## src/rtl/multi_channel_oneshot.sv

```systemverilog
// Per-channel request/done one-shot: a request arms a programmable delay, after which a sticky
// done flag is held until the channel is cleared. Channels are fully independent.
//
// state    | meaning
// ---------+---------------------------------------------------------------
// ST_IDLE  | waiting for a request; b=0, busy=0
// ST_ARMED | counting DELAY cycles; b=0, busy=1, request ignored
// ST_DONE  | sticky done; b=1, busy=0, waits for clear
module multi_channel_oneshot #(
    parameter int NUM_CH = 4,
    parameter int DELAY  = 1
) (
    input  logic                          clk,
    input  logic                          rst_n,
    input  logic [NUM_CH-1:0]             a,
    input  logic [NUM_CH-1:0]             clear,
    output logic [NUM_CH-1:0]             b,
    output logic [NUM_CH-1:0]             busy,
    output logic [$clog2(NUM_CH+1)-1:0]   armed_count,
    output logic [NUM_CH-1:0]             done_pulse
);

    localparam int CNT_W = $clog2(DELAY + 1);
    localparam int ACW   = $clog2(NUM_CH + 1);

    typedef enum logic [1:0] {
        ST_IDLE  = 2'd0,
        ST_ARMED = 2'd1,
        ST_DONE  = 2'd2
    } state_e;

    state_e             state_q [NUM_CH];
    state_e             state_d [NUM_CH];
    logic [CNT_W-1:0]   cnt_q   [NUM_CH];
    logic [CNT_W-1:0]   cnt_d   [NUM_CH];
    logic [NUM_CH-1:0]  pulse_q;
    logic [NUM_CH-1:0]  pulse_d;

    always_ff @(posedge clk or negedge rst_n) begin
        if (!rst_n) begin
            for (int i = 0; i < NUM_CH; i++) begin
                state_q[i] <= ST_IDLE;
                cnt_q[i]   <= '0;
            end
            pulse_q <= '0;
        end else begin
            state_q <= state_d;
            cnt_q   <= cnt_d;
            pulse_q <= pulse_d;
        end
    end

    // Clear has priority in every state, including the terminal-count edge.
    always_comb begin
        pulse_d = '0;
        for (int i = 0; i < NUM_CH; i++) begin
            state_d[i] = state_q[i];
            cnt_d[i]   = cnt_q[i];
            case (state_q[i])
                ST_IDLE: begin
                    cnt_d[i] = '0;
                    if (a[i] && !clear[i]) begin
                        state_d[i] = ST_ARMED;
                        cnt_d[i]   = CNT_W'(DELAY);
                    end
                end
                ST_ARMED: begin
                    if (clear[i]) begin
                        state_d[i] = ST_IDLE;
                        cnt_d[i]   = '0;
                    end else if (cnt_q[i] == CNT_W'(1)) begin
                        state_d[i] = ST_DONE;
                        cnt_d[i]   = '0;
                        pulse_d[i] = 1'b1;
                    end else begin
                        cnt_d[i] = cnt_q[i] - CNT_W'(1);
                    end
                end
                ST_DONE: begin
                    cnt_d[i] = '0;
                    if (clear[i]) begin
                        state_d[i] = ST_IDLE;
                    end
                end
                default: begin
                    state_d[i] = ST_IDLE;
                    cnt_d[i]   = '0;
                end
            endcase
        end
    end

    // Flags decode straight from state so an async reset zeroes them without waiting for a clock.
    always_comb begin
        b           = '0;
        busy        = '0;
        armed_count = '0;
        done_pulse  = pulse_q;
        for (int i = 0; i < NUM_CH; i++) begin
            b[i]        = (state_q[i] == ST_DONE);
            busy[i]     = (state_q[i] == ST_ARMED);
            armed_count = armed_count + ACW'(state_q[i] == ST_ARMED);
        end
    end

    for (genvar gi = 0; gi < NUM_CH; gi++) begin : g_sva
        a_arm_timing: assert property (@(posedge clk) disable iff (!rst_n || clear[gi])
            (a[gi] && state_q[gi] == ST_IDLE) |-> ##1 !b[gi] ##DELAY b[gi]);

        a_pulse_on_rise: assert property (@(posedge clk) disable iff (!rst_n)
            $rose(b[gi]) == done_pulse[gi]);

        m_clear_known: assume property (@(posedge clk) disable iff (!rst_n)
            !$isunknown(clear[gi]));

        c_round_trip: cover property (@(posedge clk) disable iff (!rst_n)
            (state_q[gi] == ST_IDLE && a[gi] && !clear[gi]) ##1 busy[gi]
            ##DELAY (b[gi] && clear[gi]) ##1 (state_q[gi] == ST_IDLE));
    end

endmodule
```

## config.mk

```make
export PLATFORM = asap7
export DESIGN_NAME = multi_channel_oneshot
export DESIGN_NICKNAME = d
export VERILOG_FILES = /design/src/rtl/multi_channel_oneshot.sv
export SDC_FILE = /design/constraint.sdc
export NUM_CORES = 1
export LEC_CHECK = 0
export BUFFER_PORTS_ARGS = -buffer_cell BUFx4_ASAP7_75t_R
export CORE_MARGIN = 3
export CORE_UTILIZATION = 56
export CORNER = TC
export CTS_BUF_LIST = BUFx4_ASAP7_75t_R
export DETAILED_ROUTE_END_ITERATION = 16
export HOLD_SLACK_MARGIN = 3.0
export PLACE_DENSITY = 0.85
export SLEW_MARGIN = 20
export SYNTH_ARGS = -nofsm -noshare
export SYNTH_HDL_FRONTEND = slang
export SYNTH_SLANG_ARGS = --single-unit
```

## constraint.sdc

```tcl
# times in ps, capacitances in fF
create_clock -name clk -period 470 [get_ports clk]
set_input_delay 117.5 -clock clk [delete_from_list [all_inputs] [get_ports clk]]
set_output_delay 117.5 -clock clk [all_outputs]
set_load 0.5 [all_outputs]
```

After elaboration in Yosys (flattened, before gate mapping). Cells that the tools add are included. W data, S select, Z words.

Bits in registers: 16. Bits of input ports: 10.

$add $sub $neg: 7. Eq/ne operators: 20. Mux-type cells: 48. Reduce and logical (&&, ||, !) cells: 16.

Operators by type and width (number): $mux W2 (16); $mux W1 (24); $pmux W2 S3 (4); $ne A3 B2 Y1 const B (4); $reduce_and A3 Y1 (4); $eq A2 B1 Y1 const B (4); $eq A2 B2 Y1 const B (4); $logic_not A2 Y1 (4); $ne A2 B1 Y1 const B (4); $ne A2 B2 Y1 const B (4); $pmux W1 S2 (4); $logic_and A1 B1 Y1 (4); $logic_not A1 Y1 (4); $sub A1 B1 Y1 const B (4); $add A2 B1 Y3 (1); $add A3 B1 Y3 (1); $add A1 B1 Y2 (1).

Depth between registers and ports, before layout. Gate-level depths: netlist (run 1).

Word-level depth: 4. Mapped depth: 5.

Worst setup path after synthesis (run 1). OpenSTA, ideal clock, no wires.

Path type: reg-to-output. Start point: register state_q[4] in the netlist's numbering. End point: output port armed_count[1]. Data arrival time: 250.5 ps. Slack: 102.0 ps. Cell stages (with the launch flop): 6. Cell sequence: DFFASRHQNx1 INVx1 NAND2x1 FAx1 AND3x2 XOR2x1.

Longest elaborated chain between the ends: 4.

Ends and longest elaborated chain: from (decl) (line 32) `state_e state_q [NUM_CH];`; from (signal assigned) (line 47) `state_q <= state_d;`; $eq A2 B1 Y1 (line 102) `armed_count = armed_count + ACW'(state_q[i] == ST_ARMED);`; $add A1 B1 Y2 (line 102); $add A2 B1 Y3 (line 102); $add A3 B1 Y3 (line 102); to (decl) (line 19) `output logic [$clog2(NUM_CH+1)-1:0] armed_count,`.

Every way passes these cells.

Worst setup path after layout (run 1). Same ends and word-level chain as after synthesis.

==> impl_summary.log, run 1 <==
INFO  metric floorplan.die_area = approximately 110 um2
INFO  metric timing_max_transition_violations_final = 0
INFO  metric period_share = 0.937
INFO  metric cts_made_buffers = 3
INFO  metric count_of_unresolved_drc_violations_after_routing = 0
INFO  metric vias = between 800 and 900
INFO  metric final_net_count = about 140
INFO  metric hold_viol = 0
INFO  metric rows = 16
INFO  metric criticalPathCategory = reg2out
INFO  metric max-cap-violations = 0
INFO  metric cts_tree = built
INFO  metric cts_repair_resize_count = 0
INFO  metric synthToLayoutAreaGrowth = 38.3%
INFO  metric multi_input_comb_area = between 4 and 5 um2
INFO  metric synth-seq-area-share = 0.517
INFO  metric syn-cell-area = 11.7 um2
INFO  metric wl_per_cell = roughly 1.5 um
INFO  metric crit_required = around 350 ps
INFO  metric achievable-frequency = approximately 2.3 GHz
INFO  metric hp_class = in2async
INFO  metric yosys_warnings = 1
INFO  metric place_ws = approximately 57 ps
INFO  metric endpoint_kind = output port
INFO  metric grt_first_pass_wirelength = around 360 um
INFO  metric io_buffer_count = 24
INFO  metric n_antenna_cell = 0
INFO  metric num-fill-cells = 97
INFO  metric final_design_area_no_fill = around 16 um2
INFO  metric detail_route.iter0.violations = 17
INFO  metric final-setup-viol-count = 0
INFO  metric detailedPlacementHpwl = between 200 and 250 um
INFO  metric count_of_cell_types_in_the_netlist = 20
INFO  metric routed_wl = 236 um
INFO  metric globalRoute.totalOverflow = 0
INFO  metric dpl_cell_area = 15.8 um2
INFO  metric result_of_the_run = finished, final reports clean
INFO  metric die_outline_height = 10.6 um
INFO  metric root_buffer = BUFx4
INFO  metric route.antenna.remaining_nets = 0
INFO  metric chipWidth = approximately 11 um
INFO  metric worst_skew_pair.late_latency = 50 ps
INFO  metric cts.hold.buffers_added = 0
INFO  metric clk_pin_slew_worst_paths = around 19 ps
INFO  metric post_synth_main_area_contributors = DFFASRHQNx1 (52%), AND3x2 (8.7%), INVx1 (6.7%), AND2x4 (5.0%), NAND2x1 (3.7%)
INFO  metric setup-tns-final = 0 ps
INFO  metric worst_pin_slew = approximately 60 ps
INFO  metric clock_tree.htree_level_count = 1
INFO  metric min_period = between 400 and 500 ps
INFO  metric critical_path.max_fanout = 4
INFO  metric yosys.area.top_type = DFFASRHQNx1
INFO  metric power_per_cell_area = a little over 5000 nW/um2
INFO  metric ioPinCount = 25
INFO  metric cts_max_path_buffers = 2
INFO  metric detailedRoute.firstPassIterationCount = 2
INFO  metric setup.worst_path.start_class = flip-flop
INFO  metric worst_hold_slack = 67.6 ps
INFO  metric layout-drive-gt1-share = 0.449
INFO  metric syn_avg_cell_area = approximately 0.14 um2
INFO  metric tritoncts_num_sinks = 16
INFO  metric power.static_leakage = 12.4 nW
INFO  metric yosys_register_bits = 16
INFO  metric layout_setup_ws = roughly 30 ps
INFO  metric first_global_vias = around 720
INFO  metric initial_cell_density_of_the_core = 0.598
INFO  metric seq_area = just over 6 um2
INFO  metric grt.total_usage = 0.0267
INFO  metric synthCells = 83
INFO  metric core = slightly below 20 um2
INFO  metric slew_headroom = 0.811
INFO  metric unrepaired_setup_endpoints_after_global_routing = no
INFO  metric avgViaCountPerCell = 5.06
INFO  metric worst_ep_arrival_time = between 300 and 400 ps
INFO  metric yosysTopAreaCellShare = 0.517
INFO  metric finClkSkew = approximately 2.0 ps
INFO  metric pin_count_of_the_biggest_net_entering_global_routing = 17
INFO  metric worst_ir_drop_vdd = roughly 2 mV
INFO  metric gp_routability_congestion = around 0.51
## power by group
part	switching, W	internal [W]	total (W)
registers	0.00000291	0.0000294	0.0000323
clock network	0.0000128	0.0000121	0.0000249
logic	0.0000111	0.0000159	0.0000271
## Yosys cell counts (all sizes together)
cell and count:
INV 25, AND3 12, TIEHI 1, OA21 2
DFFASRHQN 16, FA 1, NAND2 5, NOR2 2
XOR2 2, OR3 2, AO21 4, AOI21 2
AND2 7, OR4 2
## worst max-delay path: stages, from the launching register on
cell and delay [ps]:
DFFASRHQNx1 71, INVx1 23, NAND2x1 29, FAx1 65
AND3x2 39, XOR2x1 21, BUFx4 26
## sequential cells by signal (all words and copies together), names as in the netlist
register,count
cnt_q,4
done_pulse,4
state_q,8
## per-stage QoR
step | cells | total power (W) | utilization
after global placement | 154 | 0.0000588 | 0.804
after detailed placement | 154 | 0.0000594 | 0.804
after CTS | 158 | 0.0000839 | 0.823
after floorplan | 98 | 0.0000484 | -
after global routing | 159 | 0.0000873 | 0.827
final | 159 | 0.0000842 | 0.827
## layer usage
metal	up-vias	routed length [um]	global-route usage
M1	315	-	-
M6	0	0	0
M4	14	50	0.0260
M2	413	66	0.0481
M3	62	103	0.0438
M7	-	0	0
M5	0	15	0.0156
## area by class of cell
cell class / count / share of cell area
Timing Repair Buffer: 25 / 0.156
Inverter: 25 / 0.0746
Clock inverter: 1 / 0.00360
Clock buffer: 3 / 0.0189
Tie cell: 16 / 0.0432
Multi-Input combinational cell: 41 / 0.272
Sequential cell: 16 / 0.374
Tap cell: 32 / 0.0576
## cell families after synthesis
family          count (synthesis)  synth area share
fa+ha+maj                       1            0.0174
flops                          16             0.517
simple gates                   30             0.260
compound gates                  8            0.0684
other cells                     1           0.00373
buf+inv                        25             0.103
xor+xnor                        2            0.0299
## cell usage in the layout, fill, tap and decap left out
master       instances
AO21x1               3
OR3x2                1
DFFASRHQNx1         16
AND3x2              10
XOR2x1               2
AO21x2               1
AND2x2               3
AOI21x1              2
BUFx3                1
OA21x2               2
TIEHIx1             16
INVx3                1
BUFx4               27
INVx1               18
NOR2x1               2
AND3x1               2
FAx1                 1
INVx2                7
NAND2x1              5
OR4x1                2
AND2x4               4
OR3x1                1
## worst paths after layout
kind                                             start                       to  slack, ps  cells after the start
worst min register to register      cnt_q[0]$_DFF_PN0_   state_q[1]$_DFFE_PN0P_         74                      2
worst min-delay path                             rst_n   state_q[6]$_DFFE_PN0P_         68                      1
worst max register to register  state_q[4]$_DFFE_PN0P_   state_q[4]$_DFFE_PN0P_        302                      3
min in group clk                    cnt_q[0]$_DFF_PN0_   state_q[1]$_DFFE_PN0P_         74                      2
worst max-delay path            state_q[4]$_DFFE_PN0P_           armed_count[1]         30                      6
max in group asynchronous                        rst_n  done_pulse[2]$_DFF_PN0_        387                      1
## what timing repair did
action / 4_1_cts / 5_1_grt
pin swaps: 1 / 1
setup buffers: 0 / 1
cloned: 0 / 0
setup endpoints to repair: 1 / 1
No activity file was read; power rests on OpenSTA's default activity.
==> run 2, diff against run 1 <==
--- a/config.mk
+++ b/config.mk
@@ -6,13 +6,16 @@
 export NUM_CORES = 1
 export LEC_CHECK = 0
 export BUFFER_PORTS_ARGS = -buffer_cell BUFx4_ASAP7_75t_R
+export CELL_PAD_IN_SITES_DETAIL_PLACEMENT = 1
+export CELL_PAD_IN_SITES_GLOBAL_PLACEMENT = 2
 export CORE_MARGIN = 3
-export CORE_UTILIZATION = 56
+export CORE_UTILIZATION = 34
 export CORNER = TC
 export CTS_BUF_LIST = BUFx4_ASAP7_75t_R
 export DETAILED_ROUTE_END_ITERATION = 16
 export HOLD_SLACK_MARGIN = 3.0
-export PLACE_DENSITY = 0.85
+export PLACE_DENSITY_LB_ADDON = 0.1
+export RECOVER_POWER = 100
 export SLEW_MARGIN = 20
 export SYNTH_ARGS = -nofsm -noshare
 export SYNTH_HDL_FRONTEND = slang
==> constraint.sdc (replaced) <==
# times in ps, capacitances in fF
create_clock -name clk -period 450 [get_ports clk]
set_input_delay 112.5 -clock clk [delete_from_list [all_inputs] [get_ports clk]]
set_output_delay 112.5 -clock clk [all_outputs]
set_load 0.5 [all_outputs]
==> run 2 against run 1 <==
Cell area up 2.3%. Power up 6.5%. Wire length up 17%. Clock power up 8.8%. Largest power group unchanged. Highest routed layer unchanged.
==> impl_summary.log, run 2 (synthesis gave the netlist of run 1 again) <==
INFO  metric clk_pin_slew_worst_paths = between 20 and 25 ps
INFO  metric setup-tns-final = 0 ps
INFO  metric routed_wl = 276 um
INFO  metric wl_m3 = between 100 and 150 um
INFO  metric n_antenna_cell = 0
INFO  metric pin_count_of_the_biggest_net_entering_global_routing = 17
INFO  metric m4RoutedLength = slightly below 30 um
INFO  metric cts_max_path_buffers = 2
INFO  metric result_of_the_run = finished, final reports clean
INFO  metric floorplan.die_area = between 100 and 150 um2
INFO  metric ioPinCount = 25
INFO  metric reg2regPathDepth = 4
INFO  metric endpoint_kind = output port
INFO  metric worst_ir_drop_vdd = 2.71 mV
INFO  metric globalRoute.totalOverflow = 0
INFO  metric power.static_leakage = 12.6 nW
INFO  metric layout-drive-gt1-share = 0.462
INFO  metric unrepaired_setup_endpoints_after_global_routing = no
INFO  metric hold_viol = 0
INFO  metric detailedPlacementHpwl = around 220 um
INFO  metric slew_headroom = 0.772
INFO  metric total_power = between 0.00008 and 0.00009 W
INFO  metric detailedRoute.firstPassIterationCount = 2
INFO  metric rr_startpoint = state_q[4]$_DFFE_PN0P_
INFO  metric timing_max_transition_violations_final = 0
INFO  metric final-setup-viol-count = 0
INFO  metric register_containing_the_most_flip_flops_in_the_final_layout = state_q
INFO  metric route.antenna.remaining_nets = 0
INFO  metric final_core_util = 0.527
INFO  metric count_of_unresolved_drc_violations_after_routing = 0
INFO  metric max-cap-violations = 0
INFO  metric achievable-frequency = 2.33 GHz
INFO  metric root_buffer = BUFx4
INFO  metric power_per_cell_area = between 5000 and 6000 nW/um2
INFO  metric rows = 20
INFO  metric final_net_count = about 140
INFO  metric min_period = ~430 ps
INFO  metric critical_path.max_fanout = 3
INFO  metric regToRegEndpoint = state_q[4]$_DFFE_PN0P_
INFO  metric seq_power_share = 0.371
INFO  metric combinationalPowerShare = 0.326
INFO  metric synthToLayoutAreaGrowth = 41.5%
INFO  metric first_global_vias = ~850
INFO  metric wl_m2 = ~85 um
INFO  metric critPathBufInv = 2
INFO  metric wl_per_cell = between 1.5 and 2 um
INFO  metric setup.worst_path.start_class = flip-flop
INFO  metric initial_cell_density_of_the_core = 0.372
INFO  metric cts_tree = built
INFO  metric avgViaCountPerCell = 4.87
INFO  metric detail_route.iter0.violations = 13
INFO  metric clock_tree.htree_level_count = 1
INFO  metric finalNonFillerCells = 170
INFO  metric criticalPathCategory = reg2out
INFO  metric grt.total_usage = 0.0251
INFO  metric power.clock.fraction = 0.303
INFO  metric worstPathCellList = INVx1 -> NAND2x1 -> FAx1 -> AND3x2 -> XOR2x1 -> BUFx4
INFO  metric vias = 828
INFO  metric place_inst = 162
INFO  metric mostFrequentLayoutCell = BUFx4
INFO  metric power_switching = between 0.00002 and 0.00003 W
INFO  metric cts_made_buffers = 3
INFO  metric crit_required = 338 ps
INFO  metric rrSetupSlack = roughly 280 ps
INFO  metric most-common-layout-cells = BUFx4 (26), INVx1 (18), DFFASRHQNx1 (16), TIEHIx1 (16), AND3x2 (10)
INFO  metric chipWidth = 11.9 um
INFO  metric finClkSkew = 2.03 ps
INFO  metric die_outline_height = around 12 um
INFO  metric grt_first_pass_wirelength = roughly 420 um
INFO  metric period_share = 0.954
INFO  metric worst_skew_pair.late_latency = between 50 and 60 ps
INFO  metric hp_class = in2async
INFO  metric cts.hold.buffers_added = 0
INFO  metric worst_pin_slew = ~73 ps
INFO  metric io_buffer_count = 24
INFO  metric gp_routability_congestion = 0.483
INFO  metric switching_share = 0.327
INFO  metric worst_path_max_delay_cell = FAx1
INFO  metric worst_ep_arrival_time = approximately 320 ps
INFO  metric internal_power = between 0.00006 and 0.00007 W
INFO  metric worst_path_dominant_cell_family = simple AND/OR/NAND/NOR gates
INFO  metric worst_hold_slack = between 60 and 70 ps
INFO  metric tritoncts_num_sinks = 16
INFO  metric max_ffs_per_register = 8
INFO  metric core = about 31 um2
INFO  metric cpPeakStageDelay = around 66 ps
==> run 2: cell types whose count changed in the layout (fill, tap and decap cells not counted) <==
cell / delta
AND2x4: -1
BUFx3: +1
AND2x2: +1
BUFx2: +3
BUFx4: -1
==> run 2: power by group through the flow <==
stage / Combinational (W) / Clock [W] / Sequential [W]
after floorplan: 0.0000165 / 0 / 0.0000341
after global placement: 0.0000275 / 0 / 0.0000344
after detailed placement: 0.0000276 / 0 / 0.0000344
after CTS: 0.0000290 / 0.0000278 / 0.0000337
after global routing: 0.0000312 / 0.0000289 / 0.0000336
final: 0.0000292 / 0.0000271 / 0.0000333
==> run 2: worst max path at each step <==
stage                           start              to  cells past startpoint
4_1_cts        state_q[6]$_DFFE_PN0P_  armed_count[1]                      6
3_5_place_dp   state_q[4]$_DFFE_PN0P_  armed_count[1]                      6
2_1_floorplan  state_q[4]$_DFFE_PN0P_  armed_count[1]                      5
5_1_grt        state_q[0]$_DFFE_PN0P_  armed_count[1]                      6
6_report       state_q[4]$_DFFE_PN0P_  armed_count[1]                      6
3_3_place_gp   state_q[4]$_DFFE_PN0P_  armed_count[1]                      6
==> run 2: metrics by stage <==
stage / worst slack, ps / instance area, um2
2_1_floorplan: 87.0 / 12.4
3_3_place_gp: 42.5 / 16.0
3_5_place_dp: 38.3 / 16.0
4_1_cts: 6.33 / 16.4
5_1_grt: 4.87 / 16.6
6_report: 20.8 / 16.6
==> run 2: what timing repair did <==
| action | 4_1_cts | 5_1_grt |
|---|---|---|
| setup buffers | 1 | 3 |
| endpoints found under the setup margin | 1 | 3 |
| pin swaps | 1 | 1 |
| gates resized for setup | 0 | 0 |
==> run 2: cell type report <==
class,instances,area (um2)
fill,238,14.9
sequential,16,6.07
multi-input combinational,41,4.34
timing repair buffer,28,2.74
inverter,25,1.21
tap,40,1.17
tie,16,0.700
clock buffer,3,0.306
clock inverter,1,0.0583
==> run 2: worst reg2reg max path, stage delays in order, from the launching register on <==
cell	delay, ps
DFFASRHQNx1	65
BUFx2	25
AND2x2	19
AO21x1	18
AND3x2	29
==> run 2: routing by layer <==
metal  global-route usage  vias up  share of wire
M7                      0        -              0
M3                 0.0535       36           0.53
M6                      0        0              0
M2                 0.0408      454           0.31
M4                 0.0165       17           0.11
M1                      -      321              -
M5                 0.0117        0          0.062
==> run 3, diff against run 2 <==
--- a/config.mk
+++ b/config.mk
@@ -8,7 +8,7 @@
 export BUFFER_PORTS_ARGS = -buffer_cell BUFx4_ASAP7_75t_R
 export CELL_PAD_IN_SITES_DETAIL_PLACEMENT = 1
 export CELL_PAD_IN_SITES_GLOBAL_PLACEMENT = 2
-export CORE_MARGIN = 3
+export CORE_MARGIN = 0.75
 export CORE_UTILIZATION = 34
 export CORNER = TC
 export CTS_BUF_LIST = BUFx4_ASAP7_75t_R
==> run 3 against run 2 <==
First-iteration DRC count shrank 69%. Critical path type unchanged. Die area shrank 61%. Via count decreased by 0.12%. Worst setup slack worse by 4.7 ps. Non-clock buffer count is 4 higher. Wire length shrank 24%. Final cell count up 3.5%. Largest power group unchanged. Hold slack better by 1.4 ps. Clock power down 1%. Clock skew up 0.23 ps. Critical path depth unchanged. Power about the same.
==> impl_summary.log, run 3 (synthesis gave the netlist of run 1 again) <==
INFO  metric result_of_the_run = finished, final reports clean
INFO  metric die_outline_height = between 7 and 8 um
INFO  metric wl_per_cell = ~1.2 um
INFO  metric min_period = between 400 and 500 ps
INFO  metric clock_tree.htree_level_count = 1
INFO  metric crit_required = ~340 ps
INFO  metric max-cap-violations = 0
INFO  metric io_buffer_count = 24
INFO  metric achievable-frequency = approximately 2.3 GHz
INFO  metric cts_tree = built
INFO  metric power.static_leakage = roughly 13 nW
INFO  metric final_net_count = between 100 and 150
INFO  metric n_antenna_cell = 0
INFO  metric cts_made_buffers = 3
INFO  metric critPathBufInv = 2
INFO  metric detail_route.iter0.violations = 4
INFO  metric worst_pin_slew = between 70 and 80 ps
INFO  metric synthToLayoutAreaGrowth = 44.9%
INFO  metric max_ffs_per_register = 8
INFO  metric floorplan.die_area = roughly 54 um2
INFO  metric cp.depth = 6
INFO  metric period_share = 0.964
INFO  metric finClkSkew = 2.26 ps
INFO  metric register_containing_the_most_flip_flops_in_the_final_layout = state_q
INFO  metric endpoint_kind = output port
INFO  metric power_per_cell_area = between 5000 and 6000 nW/um2
INFO  metric gp_routability_congestion = ~0.5
INFO  metric worst_ir_drop_vdd = between 2 and 3 mV
INFO  metric final-setup-viol-count = 0
INFO  metric detailedPlacementHpwl = 175 um
INFO  metric clk_pin_slew_worst_paths = between 20 and 25 ps
INFO  metric globalRoute.totalOverflow = 0
INFO  metric most-common-layout-cells = BUFx4 (26), INVx1 (17), DFFASRHQNx1 (16), TIEHIx1 (16), AND3x2 (10)
INFO  metric setup.worst_path.start_class = flip-flop
INFO  metric ioPinCount = 25
INFO  metric place_ws = between 40 and 50 ps
INFO  metric chipWidth = approximately 7.4 um
INFO  metric worst_path_max_delay_cell = DFFASRHQNx1
INFO  metric setup-tns-final = 0 ps
INFO  metric hold_viol = 0
INFO  metric critical_path.max_fanout = 4
INFO  metric reg2regPathDepth = 4
INFO  metric dpl_cell_area = roughly 16 um2
INFO  metric unrepaired_setup_endpoints_after_global_routing = no
INFO  metric grt_util_m2 = 0.0984
INFO  metric m4_usage = 0.0129
INFO  metric initial_cell_density_of_the_core = 0.354
INFO  metric cpPeakStageDelay = ~78 ps
INFO  metric criticalPathCategory = reg2out
INFO  metric mostFrequentLayoutCell = BUFx4
INFO  metric worst_skew_pair.late_latency = 51 ps
INFO  metric grt.total_usage = 0.0549
INFO  metric worstPathCellList = NAND2x1 -> FAx1 -> BUFx3 -> AND3x2 -> XOR2x1 -> BUFx4
INFO  metric cts_max_path_buffers = 2
INFO  metric layout_setup_ws = ~16 ps
INFO  metric hp_class = in2async
INFO  metric worst_ep_arrival_time = 321 ps
INFO  metric detailedRoute.firstPassIterationCount = 3
INFO  metric timing_max_transition_violations_final = 0
INFO  metric cts.hold.buffers_added = 0
INFO  metric place_inst = 164
INFO  metric grt_most_used_layer = M3
INFO  metric slew_headroom = 0.779
INFO  metric core = ~33 um2
INFO  metric rows = 21
INFO  metric count_of_unresolved_drc_violations_after_routing = 0
INFO  metric layout-drive-gt1-share = 0.485
INFO  metric vias = between 800 and 900
INFO  metric route.antenna.remaining_nets = 0
INFO  metric finalNonFillerCells = 176
INFO  metric pin_count_of_the_biggest_net_entering_global_routing = 17
INFO  metric tritoncts_num_sinks = 16
INFO  metric final_design_area_no_fill = approximately 17 um2
INFO  metric worst_path_dominant_cell_family = flip-flops
INFO  metric avgViaCountPerCell = roughly 4.7
INFO  metric routed_wl = about 210 um
INFO  metric first_global_vias = 867
INFO  metric grt_first_pass_wirelength = 352 um
INFO  metric root_buffer = BUFx4
INFO  metric groute.layer.m3.usage = 0.125
## run 3: cell types whose count changed in the layout (fill, tap and decap cells not counted), sizes merged
cell,delta
BUF,+4
## run 3: layout make-up
cell class | count | area, um2
clock buffers | 3 | 0.306
repair buffers | 32 | 3.06
inverters | 25 | 1.22
fillers | 242 | 16.1
tie cells | 16 | 0.700
clock inverters | 1 | 0.0583
multi-input cells | 41 | 4.34
flip-flops and latches | 16 | 6.07
well taps | 42 | 1.22
## run 3: metal layers
layer | wire [um] | vias up
M1 | - | 328
M2 | 70 | 444
M3 | 118 | 34
M4 | 8 | 21
M5 | 12 | 0
M6 | 0 | 0
M7 | 0 | -
## run 3: worst paths after layout
| check | start | endpoint | slack [ps] |
|---|---|---|---|
| worst max-delay path | state_q[1]$_DFFE_PN0P_ | armed_count[1] | 16 |
| worst min-delay path | rst_n | done_pulse[2]$_DFF_PN0_ | 64 |
| worst max register to register | state_q[0]$_DFFE_PN0P_ | cnt_q[0]$_DFF_PN0_ | 277 |
| worst min register to register | cnt_q[3]$_DFF_PN0_ | done_pulse[0]$_DFF_PN0_ | 72 |
| max in group asynchronous | rst_n | cnt_q[2]$_DFF_PN0_ | 365 |
| min in group clk | cnt_q[3]$_DFF_PN0_ | done_pulse[0]$_DFF_PN0_ | 72 |
## run 3: timing repair
item,in CTS,in global routing
cloned,0,0
gates resized for setup,0,1
setup buffers,1,7
pin swaps,1,2
endpoints found under the setup margin,1,1
## run 3: report_power, final
group / total, W / leakage (nW) / internal [W] / switching, W
Combinational: 0.0000298 / 10.4 / 0.0000176 / 0.0000121
Sequential: 0.0000332 / 2.43 / 0.0000306 / 0.00000258
Clock: 0.0000267 / 0.409 / 0.0000126 / 0.0000141
## run 3: stage by stage
step	utilization	hold WS (ps)	total power, W
after floorplan	-	69.5	0.0000506
after global placement	0.485	72.7	0.0000614
final	0.514	63.9	0.0000897
after CTS	0.499	61.9	0.0000894
after global routing	0.514	65.6	0.0000940
after detailed placement	0.485	73.0	0.0000617
